<file path="src/rtl/lsu_seq_ctrl.sv">
// Context sequencer: replays a table of LSU bursts, one idle gap between bursts and a Finish cycle at run end.
// Outputs are registered (start -> first beat next cycle); stall_in suspends beat issue and re-bases the address on resume.
module lsu_seq_ctrl #(
  parameter int ADDR_W = 10,
  parameter int LEN_W  = 8,
  parameter int IDX_W  = 4
) (
  input  logic              CLK,
  input  logic              RST,
  input  logic              cfg_we_in,
  input  logic [IDX_W-1:0]  cfg_idx_in,
  input  logic [1:0]        cfg_op_in,
  input  logic [ADDR_W-1:0] cfg_base_in,
  input  logic [LEN_W-1:0]  cfg_len_in,
  input  logic              start_in,
  input  logic [IDX_W-1:0]  last_idx_in,
  input  logic              stall_in,
  input  logic              abort_in,
  output logic              busy_out,
  output logic              done_out,
  output logic [IDX_W-1:0]  ctx_idx_out,
  output logic              LSU_En_out,
  output logic [ADDR_W+1:0] LSU_CFG_out,
  output logic              LSU_Finish_out
);

  localparam int DEPTH = 1 << IDX_W;

  localparam logic [1:0] S_IDLE = 2'd0;
  localparam logic [1:0] S_RUN  = 2'd1;
  localparam logic [1:0] S_GAP  = 2'd2;
  localparam logic [1:0] S_FIN  = 2'd3;

  localparam logic [IDX_W-1:0] IDX_ZERO = '0;
  localparam logic [IDX_W-1:0] IDX_ONE  = IDX_W'(1);
  localparam logic [LEN_W-1:0] CNT_ONE  = LEN_W'(1);

  logic [1:0]        op_mem   [DEPTH];
  logic [ADDR_W-1:0] base_mem [DEPTH];
  logic [LEN_W-1:0]  len_mem  [DEPTH];

  logic [1:0]        state_q,   state_d;
  logic [IDX_W-1:0]  idx_q,     idx_d;
  logic [LEN_W-1:0]  cnt_q,     cnt_d;
  logic [ADDR_W-1:0] seg_q,     seg_d;
  logic [IDX_W-1:0]  last_q,    last_d;
  logic              stalled_q, stalled_d;
  logic              en_q,      en_d;
  logic [ADDR_W+1:0] cfg_q,     cfg_d;
  logic              fin_q;
  logic              busy_q;
  logic [IDX_W-1:0]  ctx_q;

  logic              beat_req;
  logic [ADDR_W-1:0] rebase;

  // Table has no reset: contents survive RST and are only writable while idle.
  always_ff @(posedge CLK) begin
    if (!RST && state_q == S_IDLE && cfg_we_in) begin
      op_mem[cfg_idx_in]   <= cfg_op_in;
      base_mem[cfg_idx_in] <= cfg_base_in;
      len_mem[cfg_idx_in]  <= cfg_len_in;
    end
  end

  always_comb begin
    state_d   = state_q;
    idx_d     = idx_q;
    cnt_d     = cnt_q;
    seg_d     = seg_q;
    last_d    = last_q;
    stalled_d = stalled_q;
    en_d      = 1'b0;
    cfg_d     = cfg_q;
    beat_req  = 1'b0;

    case (state_q)
      S_IDLE: begin
        if (start_in && !cfg_we_in) begin
          idx_d     = IDX_ZERO;
          cnt_d     = '0;
          seg_d     = base_mem[IDX_ZERO];
          last_d    = last_idx_in;
          stalled_d = 1'b0;
          if (len_mem[IDX_ZERO] == '0) begin
            state_d = S_GAP;
          end else begin
            state_d  = S_RUN;
            beat_req = 1'b1;
          end
        end
      end
      S_RUN: begin
        if (abort_in) begin
          state_d = S_FIN;
        end else if (cnt_q == len_mem[idx_q]) begin
          state_d = (idx_q == last_q) ? S_FIN : S_GAP;
        end else begin
          beat_req = 1'b1;
        end
      end
      S_GAP: begin
        if (abort_in || idx_q == last_q) begin
          state_d = S_FIN;
        end else begin
          idx_d     = idx_q + IDX_ONE;
          cnt_d     = '0;
          seg_d     = base_mem[idx_d];
          stalled_d = 1'b0;
          if (len_mem[idx_d] == '0) begin
            state_d = S_GAP;
          end else begin
            state_d  = S_RUN;
            beat_req = 1'b1;
          end
        end
      end
      S_FIN: begin
        state_d = S_IDLE;
      end
      default: begin
        state_d = S_IDLE;
      end
    endcase

    // The LSU restarts its offset whenever En drops, so after a stall the base must skip the beats already done.
    rebase = base_mem[idx_d] + ADDR_W'(cnt_d);
    if (beat_req) begin
      if (stall_in) begin
        stalled_d = 1'b1;
      end else begin
        if (stalled_d) begin
          seg_d = rebase;
        end
        en_d      = 1'b1;
        cfg_d     = {op_mem[idx_d], seg_d};
        cnt_d     = cnt_d + CNT_ONE;
        stalled_d = 1'b0;
      end
    end
  end

  always_ff @(posedge CLK) begin
    if (RST) begin
      state_q   <= S_IDLE;
      idx_q     <= '0;
      cnt_q     <= '0;
      seg_q     <= '0;
      last_q    <= '0;
      stalled_q <= 1'b0;
      en_q      <= 1'b0;
      cfg_q     <= '0;
      fin_q     <= 1'b0;
      busy_q    <= 1'b0;
      ctx_q     <= '0;
    end else begin
      state_q   <= state_d;
      idx_q     <= idx_d;
      cnt_q     <= cnt_d;
      seg_q     <= seg_d;
      last_q    <= last_d;
      stalled_q <= stalled_d;
      en_q      <= en_d;
      cfg_q     <= cfg_d;
      fin_q     <= (state_d == S_FIN);
      busy_q    <= (state_d != S_IDLE);
      ctx_q     <= idx_d;
    end
  end

  assign busy_out       = busy_q;
  assign done_out       = fin_q;
  assign ctx_idx_out    = ctx_q;
  assign LSU_En_out     = en_q;
  assign LSU_CFG_out    = cfg_q;
  assign LSU_Finish_out = fin_q;

endmodule

</file>
<file path="config.mk">
export PLATFORM = asap7
export DESIGN_NAME = lsu_seq_ctrl
export DESIGN_NICKNAME = d
export VERILOG_FILES = /design/src/rtl/lsu_seq_ctrl.sv
export SDC_FILE = /design/constraint.sdc
export NUM_CORES = 1
export LEC_CHECK = 0
export BUFFER_PORTS_ARGS = -buffer_cell BUFx2_ASAP7_75t_R
export CAP_MARGIN = 20
export CORE_MARGIN = 2.5
export CORE_UTILIZATION = 30
export CORNER = BC
export CTS_CLUSTER_DIAMETER = 50
export DETAILED_ROUTE_END_ITERATION = 8
export GPL_ROUTABILITY_DRIVEN = 0
export GPL_TIMING_DRIVEN = 0
export SLEW_MARGIN = 10
export SYNTH_ARGS = -nofsm -noshare
export SYNTH_HDL_FRONTEND = slang
export SYNTH_SLANG_ARGS = --single-unit
</file>
<file path="constraint.sdc">
# times in ps, capacitances in fF
create_clock -name CLK -period 470 [get_ports CLK]
set_input_delay 94 -clock CLK [delete_from_list [all_inputs] [get_ports CLK]]
set_output_delay 94 -clock CLK [all_outputs]
set_load 2 [all_outputs]
</file>
==> results.json, run 1 <==
{
  "status": "completed",
  "whs_ps": 37.99,
  "clock_path_buffers": 3,
  "avgRoutedWirePerCell_um": 3.660,
  "drt_iter0_drc": 722,
  "critPathMostFrequentCell": "AO21x1",
  "die_h_um": 36.68,
  "p_int_mw": 2.815,
  "worst_slack_ps": 5.358,
  "switching_share_pct": 30.47,
  "syn_area_um2": 301.2,
  "path_cells": "XOR2x2, OR4x2, BUFx6f, BUFx12f, AO21x2, AO221x2, OA33x2, AO21x1, OA31x2, OR2x6, NAND2x2, FAx1, AO21x1, MAJx2, OA21x2, OAI22x1, XNOR2x2, AO32x1",
  "pre_cts_ws_ps": -56.50,
  "grt_pass1_vias": 20630,
  "skew_ps": 8.131,
  "yosys_warnings": 1,
  "cp_slowest_cell": "DFFHQNx1",
  "cts_tree": "built",
  "num_antenna_cells": 0,
  "final_cell_mix": "AO21x1 (397), DFFHQNx1 (363), NOR2x1 (263), BUFx2 (244), OA21x2 (150)",
  "slew_headroom_pct": 75.26,
  "crit_end": "seg_q[8]",
  "hold_path_class": "input port to register",
  "peakVddDrop_uv": 4647,
  "r2r_end": "seg_q[8]",
  "rsz0062_at_grt": "yes",
  "nets": 2582,
  "endpoint_kind": "register",
  "synth_cells": 2439,
  "rrSetupSlack_ps": 5,
  "drive_gt1_share_pct": 32.04,
  "worstPathRequired_ps": 539,
  "hpwl_um": 7713,
  "setup_viol": 0,
  "fill_cells": 4677,
  "avgSynthCellArea_um2": 0.1235,
  "vias": 25080,
  "drt-total-wl_um": 10430,
  "htreeDepth": 1,
  "cts-root-buf": "BUFx8",
  "insertion_delay_ps": 75,
  "crit_start": "ctx_idx_out[0]",
  "maxCapViolCount": 0,
  "grt_usage_pct": 8.769,
  "critPathLaunchType": "register",
  "vias_per_cell": 8.801,
  "dieArea_mm2": 0.001346,
  "postCtsHoldBufs": 0,
  "slew_violations": 0,
  "clock-sinks": 364,
  "rows": 116,
  "leakage_nw": 221.7,
  "fmax_mhz": 2152,
  "yosysSeqAreaShare_pct": 35.24,
  "ant_nets": 0,
  "first_pass_iters": 5,
  "synth_ff_type": "DFFHQNx1",
  "r2r-start": "ctx_idx_out[0]",
  "area_delta_synth_final_pct": 8.985,
  "io_pins": 54,
  "synth_seq_cells": 364,
  "port_buffers": 50,
  "ys_types": 47,
  "crit_type": "register to register",
  "fp.dieW_um": 36.68,
  "rr_worst_depth": 18,
  "worstHoldPathCells": 2,
  "power.density_mw_per_mm2": 12340,
  "cts_made_buffers": 20,
  "multi_input_area_um2": 174.6,
  "seq_power_share_pct": 49.5,
  "regArea_um2": 106.2,
  "async_flop_share_pct": 0,
  "clock_power_share_pct": 23.3,
  "hold_violations": 0,
  "final_common_cell": "AO21x1",
  "timing.final.crit_share_pct": 98.86,
  "drcViolationCount": 0,
  "overflow": 0,
  "synthesis.nets": 2475,
  "grt_pass1_wl_um": 14250,
  "grt_max_degree": 27,
  "fin_crit_ps": 464.6,
  "finalPower_mw": 4.049,
  "initial_core_util_pct": 30.39,
  "core_um2": 991.1,
  "tightest_slew_ps": 79.16,
  "power_frac_comb_pct": 27.2,
  "clkSlewWorstSetupHoldPaths_ps": 17,
  "worst-path-max-fanout": 8,
  "cpPeakStageDelay_ps": 48,
  "critical_path_arrival_ps": 534,
  "p_sw_mw": 1.234
}
[metrics by stage]
stage,instance area [um^2],TNS (ps),std cells,util (%)
after floorplan,301.3,0,2439,-
after global placement,313.4,-246.3,2780,31.62
after detailed placement,313.4,-266.2,2780,31.62
after CTS,326.3,0,2837,32.92
after global routing,328.2,-2.775,2850,33.12
final,328.2,0,2850,33.12
[power groups by stage]
stage	combinational [mW]	clock (mW)	sequential (mW)
6_report	1.10	0.943	2.00
5_1_grt	1.14	0.978	2.01
4_1_cts	1.09	0.947	1.99
3_5_place_dp	1.07	0	2.03
3_3_place_gp	1.06	0	2.03
2_1_floorplan	0.974	0	1.95
[state kept, by name (all words and copies together) (netlist names)]
name / flops
state_q: 2
LSU_CFG_out: 12
stalled_q: 1
ctx_idx_out: 4
len_mem: 128
last_q: 4
LSU_En_out: 1
busy_out: 1
seg_q: 10
cnt_q: 8
base_mem: 160
LSU_Finish_out: 1
op_mem: 32
[worst max-delay path, delay by kind of cell, from the launching register on]
kind / cells / cell delay (ps)
buffers and inverters: 2 / 34
adders and majority gates: 2 / 41
AOI/OAI and AO/OA: 9 / 203
xor gates and xnor gates: 2 / 53
and+or+nand+nor: 3 / 71
DFF: 1 / 48
[timing repair]
action | CTS | global route
endpoints found under the setup margin | 5 | 4
pin swaps | 12 | 17
gates resized for setup | 35 | 24
setup buffers | 20 | 14
cloned | 2 | 0
[area by class of cell]
type | instances | area share, %
buffer | 224 | 5.450
clock buffer | 27 | 2.359
clock inverter | 8 | 0.5330
inverter | 108 | 1.453
multi-input combinational | 1743 | 53.18
sequential | 364 | 32.34
tap | 291 | 2.585
timing repair buffer | 85 | 2.097
[cells by family (layout without fill, tap and decap cells)]
logic type      Yosys count  count (layout)  synth area share [%]
xor+xnor                 22              22                 1.181
fa+ha+maj                 4               4                0.2227
simple gates            853             853                 25.39
compound gates          863             864                 30.77
buf+inv                 333             452                 7.194
flops                   364             364                 35.24
[Yosys cell counts, types with 3 or more instances]
library cell / instances / area (um^2)
AND2x2: 78 / 6.823
AND3x1: 139 / 12.16
AND4x1: 48 / 4.899
AND5x1: 7 / 0.8165
AO211x2: 6 / 1.400
AO21x1: 398 / 34.82
AO221x1: 52 / 7.582
AO22x1: 3 / 0.3937
AO31x2: 5 / 1.166
AO32x1: 11 / 1.283
AOI211x1: 5 / 0.8748
AOI21x1: 21 / 2.449
AOI221x1: 3 / 0.6124
BUFx2: 211 / 15.38
BUFx3: 8 / 0.6998
BUFx6f: 5 / 0.7290
DFFHQNx1: 364 / 106.1
INVx1: 107 / 4.680
NAND2x1: 155 / 13.56
NOR2x1: 264 / 23.09
NOR3x1: 5 / 0.8019
OA211x2: 111 / 12.95
OA21x2: 150 / 15.31
OA222x2: 4 / 0.6998
OA22x2: 13 / 1.895
OA31x2: 6 / 1.312
OA33x2: 12 / 1.750
OAI21x1: 42 / 4.899
OAI22x1: 13 / 1.895
OR2x2: 39 / 3.412
OR3x1: 93 / 8.136
OR4x1: 12 / 1.225
OR5x1: 11 / 1.283
XNOR2x2: 13 / 2.085
XOR2x2: 7 / 1.123
[layer usage]
metal  wire length [um]  global-route usage, %
M7                    0                      0
M6                   42                 0.2909
M5                  321                  1.871
M4                 1354                  3.197
M3                 4698                  16.78
M2                 4014                  20.71
[worst min-delay path by stage]
| stage | from | to | slack (ps) |
|---|---|---|---|
| after floorplan | LSU_CFG_out[3] | LSU_CFG_out[3] | 39 |
| after global placement | LSU_CFG_out[3] | LSU_CFG_out[3] | 40 |
| after detailed placement | LSU_CFG_out[3] | LSU_CFG_out[3] | 41 |
| after CTS | last_idx_in[1] | last_q[1] | 32 |
| after global routing | last_idx_in[0] | last_q[0] | 33 |
| final | cfg_base_in[2] | base_mem[11][2] | 38 |
(Power assumes the default switching activity.)
==> run 2, diff against run 1 <==
- GPL_TIMING_DRIVEN: 0 -> unset
==> results.json, run 2 (synthesized netlist as in run 1, its figures left out) <==
{
  "status": "complete, but fails checks",
  "violations": "negative setup slack",
  "cp_slowest_cell": "DFFHQNx3",
  "final_cells": 2756,
  "cts_made_buffers": 21,
  "path_cells": "BUFx4f, BUFx6f, AND2x2, AO21x1, OA211x2, OR3x1, AOI21x1, OA211x2, AND4x2, OA31x2, OR2x6, BUFx3, INVx1, OA211x2, AOI211x1",
  "insertion_delay_ps": 76,
  "fill_cells": 4375,
  "slew_headroom_pct": 33.82,
  "hold_violations": 0,
  "critical_path_arrival_ps": 532,
  "m3_length_um": 4125,
  "power.density_mw_per_mm2": 12440,
  "top_register": "base_mem",
  "maxCapViolCount": 0,
  "drcViolationCount": 0,
  "wl_m4_um": 1117,
  "tightest_slew_ps": 211.8,
  "leakage_nw": 218.4,
  "clock-sinks": 364,
  "postCtsHoldBufs": 0,
  "rsz0062_at_grt": "no",
  "drt_iter0_drc": 700,
  "area_delta_synth_final_pct": 6.947,
  "dieArea_mm2": 0.001346,
  "port_buffers": 53,
  "final_cell_mix": "AO21x1 (397), DFFHQNx1 (362), NOR2x1 (264), NAND2x1 (154), OA21x2 (150)",
  "placed_cell_area_um2": 312.4,
  "switching_share_pct": 29.83,
  "power_frac_comb_pct": 27.1,
  "fin_tns_setup_ps": -38.60,
  "fp.dieW_um": 36.68,
  "final_area_um2": 322.1,
  "grt_max_degree": 72,
  "fin_crit_ps": 477.5,
  "clkSlewWorstSetupHoldPaths_ps": 15,
  "hpwl_um": 6304,
  "largest_reg_flops": 160,
  "critPathLaunchType": "register",
  "io_pins": 54,
  "p_int_mw": 2.811,
  "grt_pass1_vias": 20360,
  "timing.final.crit_share_pct": 101.6,
  "fmax_mhz": 2094,
  "pre_cts_ws_ps": -9.920,
  "final_common_cell": "AO21x1",
  "grt_pass1_wl_um": 12920,
  "initial_core_util_pct": 30.39,
  "whs_ps": 40.45,
  "slew_violations": 0,
  "worst_slack_ps": -7.459,
  "avgRoutedWirePerCell_um": 3.281,
  "cpPeakStageDelay_ps": 51,
  "vias": 23850,
  "core_um2": 991.1,
  "rows": 116,
  "finalPower_mw": 4.006,
  "die_h_um": 36.68,
  "worst-path-max-fanout": 71,
  "num_antenna_cells": 0,
  "drive_gt1_share_pct": 29.05,
  "p_sw_mw": 1.195,
  "endpoint_kind": "register",
  "peakVddDrop_uv": 4649,
  "worstPathRequired_ps": 525,
  "place_inst": 2718,
  "crit_type": "register to register",
  "drt-total-wl_um": 9043,
  "critPathMostFrequentCell": "OA211x2",
  "htreeDepth": 1,
  "seq_power_share_pct": 49.3,
  "setup_viol": 7,
  "clock_power_share_pct": 23.6,
  "hold_path_class": "register to register",
  "clock_path_buffers": 3,
  "first_pass_iters": 4,
  "wl_m2_um": 3568,
  "cts-root-buf": "BUFx8",
  "cts_tree": "built",
  "skew_ps": 10.28,
  "overflow": 0,
  "grt_usage_pct": 7.646,
  "ant_nets": 0,
  "reg.largest.list": "base_mem x160, len_mem x128, op_mem x32",
  "final_core_util_pct": 32.50,
  "rrSetupSlack_ps": -7,
  "vias_per_cell": 8.653,
  "nets": 2486
}
-- run 2: cell types whose count changed in the layout (fill, tap and decap cells not counted), moves of 2 or more --
cell / delta
AND2x2: -2
AND2x4: +2
BUFx2: -189
BUFx3: +88
BUFx6f: +9
CKINVDCx6p67: -2
NAND2x1: +6
NAND2x2: -6
-- run 2: area by class of cell --
class | instances | area, um^2 | area share [%]
clock buffers | 30 | 7.932 | 2.463
clock inverters | 8 | 1.341 | 0.4165
inverters | 108 | 4.768 | 1.480
multi-input cells | 1742 | 173.8 | 53.96
flip-flops and latches | 364 | 106.2 | 32.97
well taps | 291 | 8.486 | 2.635
repair buffers | 213 | 19.58 | 6.079
-- run 2: worst paths after layout --
path / startpoint / cells after the start / end
setup / recovery: ctx_idx_out[1] / 15 / LSU_CFG_out[3]
hold / removal: LSU_CFG_out[3] / 1 / LSU_CFG_out[3]
setup reg to reg: ctx_idx_out[1] / 15 / LSU_CFG_out[3]
hold reg to reg: LSU_CFG_out[3] / 1 / LSU_CFG_out[3]
-- run 2: power by group through the flow --
| stage | sequential [mW] | clock (mW) | combinational (mW) |
|---|---|---|---|
| CTS | 1.97 | 0.947 | 1.08 |
| floorplan | 1.95 | 0 | 0.974 |
| detailed placement | 2.01 | 0 | 1.07 |
| global route | 1.99 | 0.980 | 1.13 |
| finish | 1.98 | 0.944 | 1.09 |
| global placement | 2.01 | 0 | 1.06 |
-- run 2: worst max-delay path: cells and delay by family (launching register included) --
family / cells / cell delay (ps)
AOI/OAI and AO/OA: 7 / 137
buffers and inverters: 4 / 73
DFF: 1 / 51
and+or+nand+nor: 4 / 128
-- run 2: layer usage --
| layer | vias to the layer above | track usage (%) | part of all wire (%) |
|---|---|---|---|
| M2 | 13280 | 18.58 | 39 |
| M7 | - | 0 | 0 |
| M5 | 0 | 1.423 | 2.6 |
| M4 | 152 | 2.435 | 12 |
| M1 | 8650 | - | - |
| M6 | 0 | 0 | 0 |
| M3 | 1767 | 14.73 | 46 |
-- run 2: timing repair --
item,CTS,global route
gates resized for setup,0,9
setup buffers,0,0
setup endpoints to repair,0,22
